<file path="src/rtl/risc1_mem_if.sv">
// Read-only instruction/data memory handshake for risc1_seq_cpu.
// One outstanding request: the master holds mem_read/mem_address until it
// samples mem_ready high, then drops mem_read for at least one cycle.
interface risc1_mem_if #(
  parameter int ARCH_SIZE = 16
);
  logic [ARCH_SIZE-1:0] mem_address;
  logic                 mem_read;
  logic                 mem_ready;
  logic [ARCH_SIZE-1:0] mem_read_value;

  modport master (
    output mem_address,
    output mem_read,
    input  mem_ready,
    input  mem_read_value
  );

  modport slave (
    input  mem_address,
    input  mem_read,
    output mem_ready,
    output mem_read_value
  );
endinterface

</file>
<file path="src/rtl/risc1_seq_cpu.sv">
// Multi-cycle sequencer CPU: fetches an instruction word (plus an optional
// immediate word) over risc1_mem_if, then executes it on a small register file.
//
// state   | meaning
// --------+----------------------------------------------------------
// F_ISSUE | drive read request for the instruction word at ip
// F_WAIT  | hold request until mem_ready; latch opcode/rd/rs
// I_ISSUE | drive read request for the immediate word at ip
// I_WAIT  | hold request until mem_ready; latch immediate
// EXEC    | perform the operation, one cycle
// HALTED  | absorbing stop state (HALT or illegal opcode) until reset
module risc1_seq_cpu #(
  parameter int ARCH_SIZE = 16,
  parameter int NUM_REGS  = 4,
  parameter int IP_STEP   = 2,
  parameter int RESET_IP  = 0,
  localparam int SEL_W    = $clog2(NUM_REGS)
) (
  input  logic                 clock,
  input  logic                 reset_n,
  risc1_mem_if.master          mem,
  output logic                 stop_clock,
  output logic                 error,
  output logic [ARCH_SIZE-1:0] ip,
  input  logic [SEL_W-1:0]     dbg_sel,
  output logic [ARCH_SIZE-1:0] dbg_value
);

  localparam logic [2:0] F_ISSUE = 3'd0;
  localparam logic [2:0] F_WAIT  = 3'd1;
  localparam logic [2:0] I_ISSUE = 3'd2;
  localparam logic [2:0] I_WAIT  = 3'd3;
  localparam logic [2:0] EXEC    = 3'd4;
  localparam logic [2:0] HALTED  = 3'd5;

  localparam logic [7:0] OP_NOOP = 8'd0;
  localparam logic [7:0] OP_HALT = 8'd1;
  localparam logic [7:0] OP_LDI  = 8'd2;
  localparam logic [7:0] OP_ADD  = 8'd3;
  localparam logic [7:0] OP_SUB  = 8'd4;
  localparam logic [7:0] OP_JMP  = 8'd5;
  localparam logic [7:0] OP_JZ   = 8'd6;

  localparam logic [ARCH_SIZE-1:0] STEP     = ARCH_SIZE'(IP_STEP);
  localparam logic [ARCH_SIZE-1:0] START_IP = ARCH_SIZE'(RESET_IP);

  logic [2:0]           state;
  logic [7:0]           opcode;
  logic [SEL_W-1:0]     rd_idx;
  logic [SEL_W-1:0]     rs_idx;
  logic [ARCH_SIZE-1:0] imm;
  logic [ARCH_SIZE-1:0] regs [NUM_REGS];

  logic                 wr_en;
  logic [ARCH_SIZE-1:0] wr_data;
  logic [ARCH_SIZE-1:0] rd_val;
  logic [ARCH_SIZE-1:0] rs_val;
  logic                 fetched_needs_imm;

  assign rd_val    = regs[rd_idx];
  assign rs_val    = regs[rs_idx];
  assign dbg_value = regs[dbg_sel];

  // Decode of the word arriving from memory: does it carry an immediate?
  always_comb begin
    fetched_needs_imm = 1'b0;
    case (mem.mem_read_value[7:0])
      OP_LDI, OP_JMP, OP_JZ: fetched_needs_imm = 1'b1;
      default:               fetched_needs_imm = 1'b0;
    endcase
  end

  // Register-file write port: only LDI/ADD/SUB in EXEC write rd.
  always_comb begin
    wr_en   = 1'b0;
    wr_data = '0;
    if (state == EXEC) begin
      case (opcode)
        OP_LDI: begin
          wr_en   = 1'b1;
          wr_data = imm;
        end
        OP_ADD: begin
          wr_en   = 1'b1;
          wr_data = rd_val + rs_val;
        end
        OP_SUB: begin
          wr_en   = 1'b1;
          wr_data = rd_val - rs_val;
        end
        default: begin
          wr_en   = 1'b0;
          wr_data = '0;
        end
      endcase
    end
  end

  // Register file: cleared on reset, written from the EXEC result.
  always_ff @(posedge clock) begin
    if (!reset_n) begin
      for (int i = 0; i < NUM_REGS; i++) regs[i] <= '0;
    end else if (wr_en) begin
      regs[rd_idx] <= wr_data;
    end
  end

  // Sequencer: fetch handshake, ip update, halt/trap.
  always_ff @(posedge clock) begin
    if (!reset_n) begin
      state           <= F_ISSUE;
      ip              <= START_IP;
      mem.mem_read    <= 1'b0;
      mem.mem_address <= '0;
      stop_clock      <= 1'b0;
      error           <= 1'b0;
      opcode          <= OP_NOOP;
      rd_idx          <= '0;
      rs_idx          <= '0;
      imm             <= '0;
    end else begin
      case (state)
        F_ISSUE: begin
          mem.mem_read    <= 1'b1;
          mem.mem_address <= ip;
          state           <= F_WAIT;
        end
        F_WAIT: begin
          if (mem.mem_ready) begin
            opcode       <= mem.mem_read_value[7:0];
            rd_idx       <= mem.mem_read_value[8 +: SEL_W];
            rs_idx       <= mem.mem_read_value[12 +: SEL_W];
            mem.mem_read <= 1'b0;
            ip           <= ip + STEP;
            state        <= fetched_needs_imm ? I_ISSUE : EXEC;
          end
        end
        I_ISSUE: begin
          mem.mem_read    <= 1'b1;
          mem.mem_address <= ip;
          state           <= I_WAIT;
        end
        I_WAIT: begin
          if (mem.mem_ready) begin
            imm          <= mem.mem_read_value;
            mem.mem_read <= 1'b0;
            ip           <= ip + STEP;
            state        <= EXEC;
          end
        end
        EXEC: begin
          state <= F_ISSUE;
          case (opcode)
            OP_NOOP, OP_LDI, OP_ADD, OP_SUB: ;
            OP_HALT: begin
              stop_clock <= 1'b1;
              state      <= HALTED;
            end
            OP_JMP: ip <= imm;
            OP_JZ: begin
              if (rd_val == '0) ip <= imm;
            end
            default: begin
              stop_clock <= 1'b1;
              error      <= 1'b1;
              state      <= HALTED;
            end
          endcase
        end
        HALTED: state <= HALTED;
        default: state <= F_ISSUE;
      endcase
    end
  end

endmodule

</file>
<file path="src/flat_wrapper.sv">
// flat-port wrapper written by rule: the top's interface ports become plain ports
module risc1_seq_cpu_flat 
#(
  parameter int ARCH_SIZE = 16,
  parameter int NUM_REGS  = 4,
  parameter int IP_STEP   = 2,
  parameter int RESET_IP  = 0,
  localparam int SEL_W    = $clog2(NUM_REGS)
)
  (clock, reset_n, stop_clock, error, ip, dbg_sel, dbg_value, mem_mem_address, mem_mem_read, mem_mem_ready, mem_mem_read_value);
  risc1_mem_if #(.ARCH_SIZE(ARCH_SIZE)) mem_i ();
  input  logic clock;
  input  logic reset_n;
  output logic stop_clock;
  output logic error;
  output logic [ARCH_SIZE-1:0] ip;
  input  logic [SEL_W-1:0] dbg_sel;
  output logic [ARCH_SIZE-1:0] dbg_value;
  output wire logic [$bits(mem_i.mem_address)-1:0] mem_mem_address;
  output wire logic [$bits(mem_i.mem_read)-1:0] mem_mem_read;
  input wire logic [$bits(mem_i.mem_ready)-1:0] mem_mem_ready;
  input wire logic [$bits(mem_i.mem_read_value)-1:0] mem_mem_read_value;
  assign mem_mem_address = mem_i.mem_address;
  assign mem_mem_read = mem_i.mem_read;
  assign mem_i.mem_ready = mem_mem_ready;
  assign mem_i.mem_read_value = mem_mem_read_value;
  risc1_seq_cpu #(.ARCH_SIZE(ARCH_SIZE), .NUM_REGS(NUM_REGS), .IP_STEP(IP_STEP), .RESET_IP(RESET_IP)) u_core (.clock(clock), .reset_n(reset_n), .mem(mem_i), .stop_clock(stop_clock), .error(error), .ip(ip), .dbg_sel(dbg_sel), .dbg_value(dbg_value));
endmodule
</file>
<file path="config.mk">
export PLATFORM = asap7
export DESIGN_NAME = risc1_seq_cpu_flat
export DESIGN_NICKNAME = d
export VERILOG_FILES = /design/src/rtl/risc1_mem_if.sv /design/src/rtl/risc1_seq_cpu.sv /design/src/flat_wrapper.sv
export SDC_FILE = /design/constraint.sdc
export NUM_CORES = 1
export LEC_CHECK = 0
export BUFFER_PORTS_ARGS = -buffer_cell BUFx2_ASAP7_75t_R
export CAP_MARGIN = 10
export CORE_UTILIZATION = 40
export CORNER = BC
export DETAILED_ROUTE_END_ITERATION = 8
export PLACE_DENSITY_LB_ADDON = 0.12
export SYNTH_ARGS = -nofsm -noshare
export SYNTH_HDL_FRONTEND = slang
export SYNTH_SLANG_ARGS = --single-unit
</file>
<file path="constraint.sdc">
# times in ps, capacitances in fF
create_clock -name clock -period 650 [get_ports clock]
set_input_delay 130 -clock clock [delete_from_list [all_inputs] [get_ports clock]]
set_output_delay 130 -clock clock [all_outputs]
set_load 2 [all_outputs]
</file>
Word level (Yosys, flattened, before mapping)
Memories as Yosys holds them, arrays and structs flattened. A register that Yosys moved wholly into a read port is not among the register bits.
Index checks and enable logic that the tools add are counted.
Storage, ports and cells
  register bits: 66
  latch bits: 0
  RAM bits: 64
  bits in read-only memories: 0
  word-level logic and storage cells: 81
  memories kept: 1
Memory list
  u_core.regs: words 4, width 16, read ports 3, clocked after memory_dff 2, wr ports 4, RTL line risc1_seq_cpu.sv:52  | logic [ARCH_SIZE-1:0] regs [NUM_REGS];
Cells by class
  $add $sub $neg: 3
  $mul: 0
  div/mod/pow operators: 0
  $lt $le $gt $ge: 0
  eq/ne operators: 19
  shifts and indexed selects: 0
  mux-type cells: 27
  bitwise gates (word level): 2
  reduce and logical (&&, ||, !) cells: 19
Operators by type and width (count)
  16-bit two-way mux: 4
  16-bit one-hot mux with 2 select lines: 2
  16-bit one-hot mux with 3 select lines: 1
  8-bit by 3-bit equality test with 1-bit output, second input constant: 5
  8-bit by 2-bit equality test with 1-bit output, second input constant: 3
  3-bit one-hot mux with 6 select lines: 1
  16-bit adder: 1
  16-bit by 2-bit adder with 16-bit output, second input constant: 1
  16-bit logical NOT: 1
  16-bit OR reduction: 1
  16-bit subtractor: 1
  3-bit two-way mux: 4
  2-bit AND reduction: 6
  2-bit two-way mux: 5
  1-bit two-way mux: 9
  8-bit by 1-bit equality test with 1-bit output, second input constant: 1
  8-bit logical NOT: 1
  7-bit OR reduction: 1
  3-bit by 2-bit equality test with 1-bit output, second input constant: 2
  3-bit equality test, second input constant: 2
  3-bit inequality test, second input constant: 2
  3-bit OR reduction: 2
  6-bit OR reduction: 1
  2-bit inequality test, second input constant: 2
  other kinds (8): 11

Depth between registers and ports, before layout
Gate-level depths: netlist of run 1.
  depth in word-level cells: 9
  mapped depth: 18

Worst setup path after synthesis of run 1
No wires, ideal clock.
  path type: register -> register
  start: register (tool-made name)
  end: memory u_core.regs[3][15]
  data arrival time: 382.1 ps
  path slack: 252.8 ps
  cell stages (with the launch flop): 18
  path buffers: 3
  path through: DFFHQNx1 > BUFx3 > BUFx3 > BUFx2 > OA211x2 > AOI21x1 > OA211x2 > AO31x2 > INVx1 > FAx1 > OA31x2 > OR4x1 > AOI21x1 > AO211x2 > AOI211x1 > XNOR2x1 > OAI22x1 > AO22x2
RTL lines (RTL line)
  end: declaration: risc1_seq_cpu.sv:52

==> results of run 1 <==
## kinds of logic (layout without fill, tap and decap cells)
logic type / after synthesis / count (layout) / synth area share (%)
AO/OA/AOI/OAI: 427 / 427 / 34.8
AND/OR/NAND/NOR: 424 / 424 / 26.2
buffers and inverters: 213 / 237 / 8.58
flip-flops: 134 / 134 / 26.4
XOR/XNOR: 33 / 33 / 3.59
adder cells (fa/ha/maj): 5 / 5 / 0.492
## routing by layer
| metal | up-vias | wire (um) | global-route usage [%] |
|---|---|---|---|
| M2 | 6488 | 1720 | 25.4 |
| M4 | 66 | 282 | 2.43 |
| M6 | 0 | 0 | 0 |
| M1 | 4444 | - | - |
| M7 | - | 0 | 0 |
| M3 | 641 | 1800 | 19.4 |
| M5 | 0 | 62 | 2.03 |
## final timing paths
kind / start / to / slack, ps
max reg2reg: register / u_core.ip[13] / 165
min reg2reg: u_core.error / u_core.error / 38
max: register / u_core.ip[13] / 165
min: u_core.error / u_core.error / 38
## registers in the layout (all words and copies together) (netlist names), 2 cells and up, named ones only
register                count
u_core.mem.mem_address     16
u_core.rd_idx               2
u_core.state                3
u_core.regs                64
u_core.opcode               8
u_core.imm                 16
u_core.rs_idx               2
u_core.ip                  16
## final cells by class
type                            instances  share of cell area (%)
Multi-Input combinational cell        889                    61.4
Sequential cell                       134                    24.9
Inverter                              129                    3.67
Timing Repair Buffer                   77                    3.63
Clock buffer                           25                    3.31
Tap cell                              142                    2.63
Clock inverter                          6                   0.501
## placed cells by master (no fill, tap or decap), types with 4 or more instances in the layout
cell type,synthesis,final
AND2x2,55,55
OA31x2,6,6
AO22x1,15,15
OAI22x1,15,15
BUFx2,68,73
AOI211x1,27,27
AO21x2,4,4
OR3x1,40,40
AO21x1,140,140
AND4x1,23,23
AO32x1,4,4
AOI21x1,16,16
BUFx10,0,16
NAND2x1,117,117
AOI22x1,4,4
XOR2x2,6,6
AND2x4,5,5
AND5x1,6,6
XNOR2x2,25,25
OR5x1,5,5
AO211x2,22,22
AO221x1,8,8
NOR2x1,50,50
OA21x2,36,36
OAI21x1,15,15
MAJx2,4,4
DFFHQNx1,134,133
INVx1,127,127
OR4x1,27,27
OA211x2,104,104
AND3x1,71,71
BUFx3,10,6
OR2x2,17,17
## power groups by stage
| stage | Combinational (mW) | Sequential [mW] | Clock, mW |
|---|---|---|---|
| after global routing | 0.439 | 0.351 | 0.387 |
| after CTS | 0.422 | 0.350 | 0.377 |
| after detailed placement | 0.421 | 0.360 | 0 |
| final | 0.422 | 0.350 | 0.374 |
| after global placement | 0.420 | 0.360 | 0 |
| after floorplan | 0.386 | 0.350 | 0 |
==> summary.md, run 1 <==
| Metric | Value |
|---|---|
| NetSw | 378 uW |
| Hold WS | 37.9 ps |
| Slew margin rel. | 28.3% |
| Clk_skew | 6.16 ps |
| TritonCTS Sinks | 134 |
| Largest net degree at the start of global routing | 65 |
| Final Setup Violations | 0 |
| Worst Reg-to-Reg Cells | 12 |
| CTS root buf | BUFx4 |
| Combinational power share | 36.8% |
| Largest area contributor in the netlist | DFFHQNx1 |
| Seq cells post-synth | 134 |
| Critical Path AT | 544 ps |
| Worst-Margin Slew | 229 ps |
| Vias per inst | 8.30 |
| Critical Path Slowest Stage Cell | DFFHQNx1 |
| RSZ-0062 raised after global routing | no |
| # rows | 71 |
| Sequential fraction of the synthesis area | 26.4% |
| Worst IR drop on VDD | 2.08 mV |
| Type of the worst min-delay path | reg -> reg |
| WL/cell | 2.76 um |
| Clock latency on the worst-skew pair | 67 ps |
| Vias after detailed routing | 11,600 |
| Max Fclk | 2.06 GHz |
| Multi-input gate area | 96.5 um^2 |
| Area after DPL | 151 um^2 |
| Cell-internal power | 768 uW |
| Final Non-Filler Cells | 1,402 |
| Fill count | 1,911 |
| Layout net count | 1,270 |
| Sw Share | 33.0% |
| Cell with the most instances after synthesis | AO21x1 |
| Mapped Area | 148 um^2 |
| Leak | 108 nW |
| Worst Path Buf+Inv | 2 |
| Port Buffers | 71 |
| Critical path endpoint category | register |
| Final hold vios | 0 |
| Final period util | 74.6% |
| Pre-CTS setup slack | 164 ps |
| Synthesized Nets | 1,258 |
| Async set or reset register ratio after synthesis | 0% |
| Syn avg cell area | 0.120 um^2 |
| CTS tree | built |
| Post-DP HPWL | 2.83 mm |
| Top cells by area, synth | DFFHQNx1 26%, AO21x1 8.3%, OA211x2 8.2% |
| H-tree Lvls | 4 |
| Clock Path Buffers | 2 |
| Design Area, Final | 157 um^2 |
| YS warnings | 1 |
| Fraction of layout instances using a drive strength above 1 | 32.3% |
| Die Ht | 21.3 um |
| Starting Density | 40.2% |
| Die width | 21.3 um |
| Crit path max fanout | 21 |
| Remaining DRCs | 0 |
| Worst setup SP type | register |
| Total power per unit cell area | 7290 nW/um^2 |
| Total Wirelength | 3.87 mm |
| WP data required | 710 ps |
| Core area | 369 um^2 |
| WHS Path Cells | 1 |
| Hold-fix buffers, CTS | 0 |
| Main synth FF type | DFFHQNx1 |
| Setup_tns | 0 ps |
| CP peak stage delay | 86 ps |
| Total gr overflow | 0 |
| Slew Limit Fails | 0 |
| Tot GR Track Use | 10.1% |
| Flop pwr share | 30.6% |
| Critical path class | reg -> reg |
| DRT Pass-1 Iters | 4 |
| Post-detailed-route count of antenna-violating nets | 0 |
| Synth cell types | 48 |
| Status | completed |
| Initial DRC count | 309 |
| Tmin final | 485 ps |
| Antenna cells | 0 |
| Storage element area | 39.1 um^2 |
| Inst Count DP | 1,371 |
| Area share of the largest cell type after synthesis | 26.4% |
| Post-CTS sizing | 0 |
| Post-CTS setup buffer count | 0 |
| Layout area overhead | 6.01% |
| Cell depth of the worst setup path | 12 |
| Overall power | 1.15 mW |
| RePlAce Congestion | 0.595 |
| Max-cap violations | 0 |
| Mapped Cells | 1,236 |
| Worst-path clk slew | 13 ps |
| Clk network pwr share | 32.6% |
| CP cell instances | INVx1 -> OA211x2 -> AO21x1 -> OR4x1 -> OR5x1 -> INVx1 -> AND5x1 -> OA21x2 -> OAI21x1 -> AO21x1 -> AO22x1 -> AND2x2 |
| Final worst slack | 165 ps |
| First-pass GRT wire length | 5.66 mm |
| Synth cell count leaders | 140 x AO21x1, 134 x DFFHQNx1, 127 x INVx1 |
| Die Area | 452 um^2 |
| Inserted Clock Buffers | 17 |
| CP top delay family | compound AO/OA/AOI/OAI gates |
| Fin util | 42.6% |
| Vias in the first global route | 9,788 |
| I/O pin cnt | 72 |
(Power assumes the default switching activity.)
==> run 2, diff against run 1 <==
--- a/config.mk
+++ b/config.mk
@@ -5,6 +5,7 @@
 export SDC_FILE = /design/constraint.sdc
 export NUM_CORES = 1
 export LEC_CHECK = 0
+export ABC_AREA = 1
 export BUFFER_PORTS_ARGS = -buffer_cell BUFx2_ASAP7_75t_R
 export CAP_MARGIN = 10
 export CORE_UTILIZATION = 40
==> constraint.sdc (replaced) <==
# times in ps, capacitances in fF
create_clock -name clock -period 495 [get_ports clock]
set_input_delay 99 -clock clock [delete_from_list [all_inputs] [get_ports clock]]
set_output_delay 99 -clock clock [all_outputs]
set_load 2 [all_outputs]
==> summary.md, run 2 <==
| Metric | Value |
|---|---|
| Post-CTS setup buffer count | 0 |
| Clk_skew | 4.64 ps |
| Worst IR drop on VDD | 4.09 mV |
| Type of the worst min-delay path | reg -> reg |
| Die Ht | 20.8 um |
| Sequential fraction of the synthesis area | 27.8% |
| Crit path max fanout | 32 |
| Critical Path Slowest Stage Cell | DFFHQNx1 |
| Remaining DRCs | 0 |
| CP peak stage delay | 53 ps |
| Design Area, Final | 152 um^2 |
| Mapped Cells | 1,224 |
| Async set or reset register ratio after synthesis | 0% |
| CTS root buf | BUFx4 |
| Synthesized Nets | 1,246 |
| Mapped Area | 141 um^2 |
| Layout net count | 1,284 |
| Critical path class | reg -> reg |
| CTS tree | built |
| Vias after detailed routing | 10,600 |
| Seq cells post-synth | 134 |
| Post-DP HPWL | 2.70 mm |
| Tmin final | 427 ps |
| TritonCTS Sinks | 134 |
| Clock latency on the worst-skew pair | 65 ps |
| RSZ-0062 raised after global routing | no |
| Commonest non-fill, non-tap cell in the layout | INVx1 |
| Final period util | 86.2% |
| Cell with the most instances after synthesis | INVx1 |
| Max-cap violations | 0 |
| Core area | 348 um^2 |
| Slew Limit Fails | 0 |
| Largest net degree at the start of global routing | 55 |
| Area after DPL | 145 um^2 |
| Critical path endpoint category | register |
| Post-CTS sizing | 0 |
| Max reg flops | 64 |
| Largest area contributor in the netlist | DFFHQNx1 |
| Worst-path clk slew | 12 ps |
| Total Wirelength | 3.59 mm |
| CP top delay family | simple AND/OR/NAND/NOR gates |
| CP cell instances | BUFx3 -> OAI21x1 -> NOR2x1 -> NOR2x2 -> NOR2x2 -> AOI21x1 -> NOR2x2 -> XNOR2x1 -> XOR2x2 -> NOR2x1 -> NAND3x1 -> NOR2x2 -> OAI21x1 -> NAND2x1 -> OAI21x1 -> NAND2x1 -> OAI21x1 |
| RePlAce Congestion | 0.588 |
| Most frequent cells in the layout | 179 x INVx1, 163 x AO21x1, 134 x DFFHQNx1, 123 x NOR2x1, 113 x NAND2x1 |
| Fill count | 1,855 |
| Slew margin rel. | 38.2% |
| Total gr overflow | 0 |
| Hold-fix buffers, CTS | 0 |
| WP data required | 544 ps |
| Leak | 97.6 nW |
| Clock Path Buffers | 2 |
| DRT Pass-1 Iters | 3 |
| Layout area overhead | 7.84% |
| Port Buffers | 71 |
| Die width | 20.8 um |
| YS warnings | 1 |
| Initial DRC count | 177 |
| First-pass GRT wire length | 5.40 mm |
| Inserted Clock Buffers | 17 |
| H-tree Lvls | 4 |
| Worst-Margin Slew | 198 ps |
| Tot GR Track Use | 10.2% |
| Vias in the first global route | 9,464 |
| # rows | 69 |
| Syn avg cell area | 0.115 um^2 |
| Critical Path AT | 475 ps |
| Area share of the largest cell type after synthesis | 27.8% |
| Final Setup Violations | 0 |
| Starting Density | 40.4% |
| Setup_tns | 0 ps |
| Vias per inst | 7.49 |
| Fraction of layout instances using a drive strength above 1 | 24.0% |
| Worst setup SP type | register |
| Synth cell types | 37 |
| Post-detailed-route count of antenna-violating nets | 0 |
| Main synth FF type | DFFHQNx1 |
| Final hold vios | 0 |
| Antenna cells | 0 |
| Status | completed |
| Die Area | 431 um^2 |
| Largest Register | u_core.regs |
| Max Fclk | 2.34 GHz |
| Top cells by area, synth | DFFHQNx1 28%, AO21x1 10%, NOR2x1 7.6% |
| WL/cell | 2.54 um |
| Worst Path Buf+Inv | 1 |
| I/O pin cnt | 72 |
| Synth cell count leaders | 179 x INVx1, 163 x AO21x1, 134 x DFFHQNx1 |
| Total power per unit cell area | 13,500 nW/um^2 |
-- run 2: layout make-up --
class	count	area, um^2	area share (%)
clock buffer	29	6.43	4.24
clock inverter	1	0.0729	0.0481
inverter	183	8.24	5.43
multi-input combinational	843	87.6	57.8
sequential	134	39.1	25.8
tap	138	4.02	2.65
timing repair buffer	83	6.23	4.10
-- run 2: logic make-up (layout without fill, tap and decap cells) --
kind of cell,Yosys count,after routing,synth area share (%)
flip-flops,134,134,27.8
buffers and inverters,247,296,9.93
XOR/XNOR,30,30,3.43
AND/OR/NAND/NOR,350,350,23.9
adder cells (fa/ha/maj),5,5,0.518
AO/OA/AOI/OAI,458,458,34.5
-- run 2: final timing paths --
check / start / endpoint / slack, ps / depth (start not counted)
setup / recovery: register / u_core.regs[2][14] / 68 / 17
hold / removal: u_core.regs[0][13] / u_core.regs[0][13] / 42 / 1
setup reg to reg: register / u_core.regs[2][14] / 68 / 17
hold reg to reg: u_core.regs[0][13] / u_core.regs[0][13] / 42 / 1
-- run 2: metal layers --
| metal | global-route usage (%) | wire length (um) | up-vias | part of all wire [%] |
|---|---|---|---|---|
| M1 | - | - | 4141 | - |
| M2 | 25.2 | 1550 | 5872 | 43 |
| M3 | 20.3 | 1730 | 485 | 48 |
| M4 | 2.00 | 230 | 76 | 6.4 |
| M5 | 2.20 | 70 | 0 | 2.0 |
| M6 | 0 | 0 | 0 | 0 |
| M7 | 0 | 0 | - | 0 |
-- run 2: per-stage QoR --
stage	util, %	power, mW	setup WS (ps)	std cells	hold WS (ps)
6_report	43.6	2.04	68.3	1411	41.6
5_1_grt	43.6	2.11	55.3	1411	43.7
4_1_cts	43.6	2.05	73.4	1411	42.2
3_5_place_dp	41.7	1.52	78.3	1381	41.9
3_3_place_gp	41.7	1.51	83.5	1381	41.5
2_1_floorplan	-	1.40	141	1224	37.6
-- run 2: report_power, final --
group          leakage, nW  switching, mW  total, mW  internal, mW
clock network         6.26          0.173      0.541         0.368
registers             21.9         0.0327      0.520         0.487
logic                 69.4          0.578      0.981         0.403
==> run 3, diff against run 2 <==
--- a/config.mk
+++ b/config.mk
@@ -7,11 +7,10 @@
 export LEC_CHECK = 0
 export ABC_AREA = 1
 export BUFFER_PORTS_ARGS = -buffer_cell BUFx2_ASAP7_75t_R
-export CAP_MARGIN = 10
 export CORE_UTILIZATION = 40
 export CORNER = BC
 export DETAILED_ROUTE_END_ITERATION = 8
-export PLACE_DENSITY_LB_ADDON = 0.12
+export PLACE_DENSITY = 0.69
 export SYNTH_ARGS = -nofsm -noshare
 export SYNTH_HDL_FRONTEND = slang
 export SYNTH_SLANG_ARGS = --single-unit
==> summary.md, run 3 (synthesized netlist as in run 2, its figures left out) <==
| Metric | Value |
|---|---|
| Core area | 348 um^2 |
| Final period util | 85.8% |
| Hold WS | 41.9 ps |
| # rows | 69 |
| Area after DPL | 145 um^2 |
| NetSw | 789 uW |
| Die Ht | 20.8 um |
| Tot GR Track Use | 9.34% |
| Cell depth of the worst setup path | 6 |
| Vias per inst | 7.53 |
| DRT Pass-1 Iters | 4 |
| Clock latency on the worst-skew pair | 64 ps |
| CP peak stage delay | 90 ps |
| CTS root buf | BUFx4 |
| Final Setup Violations | 0 |
| Fill count | 1,753 |
| Tmin final | 425 ps |
| Total gr overflow | 0 |
| Critical Path AT | 326 ps |
| Clk network pwr share | 26.2% |
| Combinational power share | 48.2% |
| Reg2reg end | u_core.regs[3][15] |
| Final hold vios | 0 |
| Total power per unit cell area | 13,400 nW/um^2 |
| H-tree Lvls | 4 |
| First-pass GRT wire length | 5.09 mm |
| Die Area | 431 um^2 |
| Worst-Margin Slew | 196 ps |
| WP data required | 396 ps |
| Overall power | 2.03 mW |
| Post-detailed-route count of antenna-violating nets | 0 |
| Design Area, Final | 151 um^2 |
| Vias in the first global route | 9,570 |
| Layout area overhead | 7.69% |
| Worst setup SP type | primary input |
| Worst IR drop on VDD | 3.74 mV |
| Setup_tns | 0 ps |
| Largest Register | u_core.regs |
| Flop pwr share | 25.6% |
| Leak | 97.4 nW |
| Initial DRC count | 218 |
| Largest net degree at the start of global routing | 56 |
| Post-CTS sizing | 0 |
| Worst R2R Setup Slack | 72 ps |
| Starting Density | 40.4% |
| Critical path class | in -> out |
| Commonest non-fill, non-tap cell in the layout | INVx1 |
| Critical Path Source | dbg_sel[0] |
| CP cell instances | BUFx2 -> INVx1 -> AO21x1 -> AO21x1 -> NAND2x1 -> BUFx2 |
| Post-DP HPWL | 2.44 mm |
| Die width | 20.8 um |
| RePlAce Congestion | 0.589 |
| WL/cell | 2.34 um |
| Cell-internal power | 1.24 mW |
| Max-cap violations | 0 |
| Worst Reg-to-Reg Cells | 16 |
| Remaining DRCs | 0 |
| Most frequent cells in the layout | 179 x INVx1, 163 x AO21x1, 134 x DFFHQNx1, 123 x NOR2x1, 113 x NAND2x1 |
| Total Wirelength | 3.30 mm |
| Type of the worst min-delay path | reg -> reg |
| Clock Path Buffers | 2 |
| Worst-path clk slew | 12 ps |
| CP top delay family | buffers and inverters |
| Clk_skew | 4.50 ps |
| Max reg flops | 64 |
| Worst setup path endpoint | dbg_value[0] |
| Final worst slack | 70.1 ps |
| RSZ-0062 raised after global routing | no |
| TritonCTS Sinks | 134 |
| Sw Share | 38.8% |
| Worst Path Buf+Inv | 3 |
| Slew margin rel. | 38.9% |
| Vias after detailed routing | 10,600 |
| Layout net count | 1,282 |
| Antenna cells | 0 |
| Critical path endpoint category | primary output |
| I/O pin cnt | 72 |
| Crit path max fanout | 33 |
| Port Buffers | 71 |
| Post-CTS setup buffer count | 0 |
| Status | completed |
| Max Fclk | 2.35 GHz |
| Pre-CTS setup slack | 74.4 ps |
| Hold-fix buffers, CTS | 0 |
| Slew Limit Fails | 0 |
| Inserted Clock Buffers | 17 |
| Critical Path Slowest Stage Cell | INVx1 |
| CTS tree | built |
| Fraction of layout instances using a drive strength above 1 | 24.0% |
run 3: cell count changes in the layout (fill, tap and decap cells not counted):
cell,change
BUFx12,+1
BUFx2,-1
BUFx24,-1
BUFx3,-2
BUFx4f,-1
INVx3,+2
INVx5,+1
INVx6,+1
run 3: final cells by class:
cell class	instances	area, um^2	share of cell area [%]
Multi-Input combinational cell	843	87.6	57.8
Sequential cell	134	39.1	25.8
Inverter	183	8.24	5.44
Timing Repair Buffer	81	6.05	3.99
Clock buffer	27	6.04	3.98
Tap cell	138	4.02	2.66
Clock inverter	5	0.437	0.289
run 3: through the flow:
step                      utilization (%)  std cells
after global routing                 43.5       1411
final                                43.5       1411
after CTS                            43.5       1411
after floorplan                         -       1224
after global placement               41.7       1379
after detailed placement             41.7       1379
run 3: worst register-to-register path: cells and delay by family, from the launching register on:
family | cells | stage delay (ps)
flip-flops | 1 | 53
AO/OA/AOI/OAI | 5 | 92
buffers and inverters | 1 | 44
XOR/XNOR | 2 | 67
AND/OR/NAND/NOR | 8 | 153
run 3: power groups by stage:
| stage | sequential [mW] | clock [mW] | combinational, mW |
|---|---|---|---|
| floorplan | 0.526 | 0 | 0.871 |
| global placement | 0.532 | 0 | 0.970 |
| detailed placement | 0.532 | 0 | 0.976 |
| CTS | 0.519 | 0.536 | 0.979 |
| global route | 0.522 | 0.550 | 1.02 |
| finish | 0.519 | 0.533 | 0.979 |
run 3: routing by layer:
metal  wire (um)  track usage, %  vias up
M4           256            1.75       94
M6             0               0        0
M7             0               0        -
M5            84            2.23        0
M3          1690            19.9      633
M2          1270            21.2     5763
M1             -               -     4138
run 3: worst min-delay path by stage:
stage,start,endpoint,slack [ps],cells after the start
after floorplan,u_core.regs[0][13],u_core.regs[0][13],38,1
after global placement,u_core.regs[0][13],u_core.regs[0][13],41,1
after detailed placement,u_core.regs[0][13],u_core.regs[0][13],41,1
after CTS,u_core.regs[0][13],u_core.regs[0][13],42,1
after global routing,u_core.regs[0][13],u_core.regs[0][13],43,1
final,u_core.regs[0][13],u_core.regs[0][13],42,1
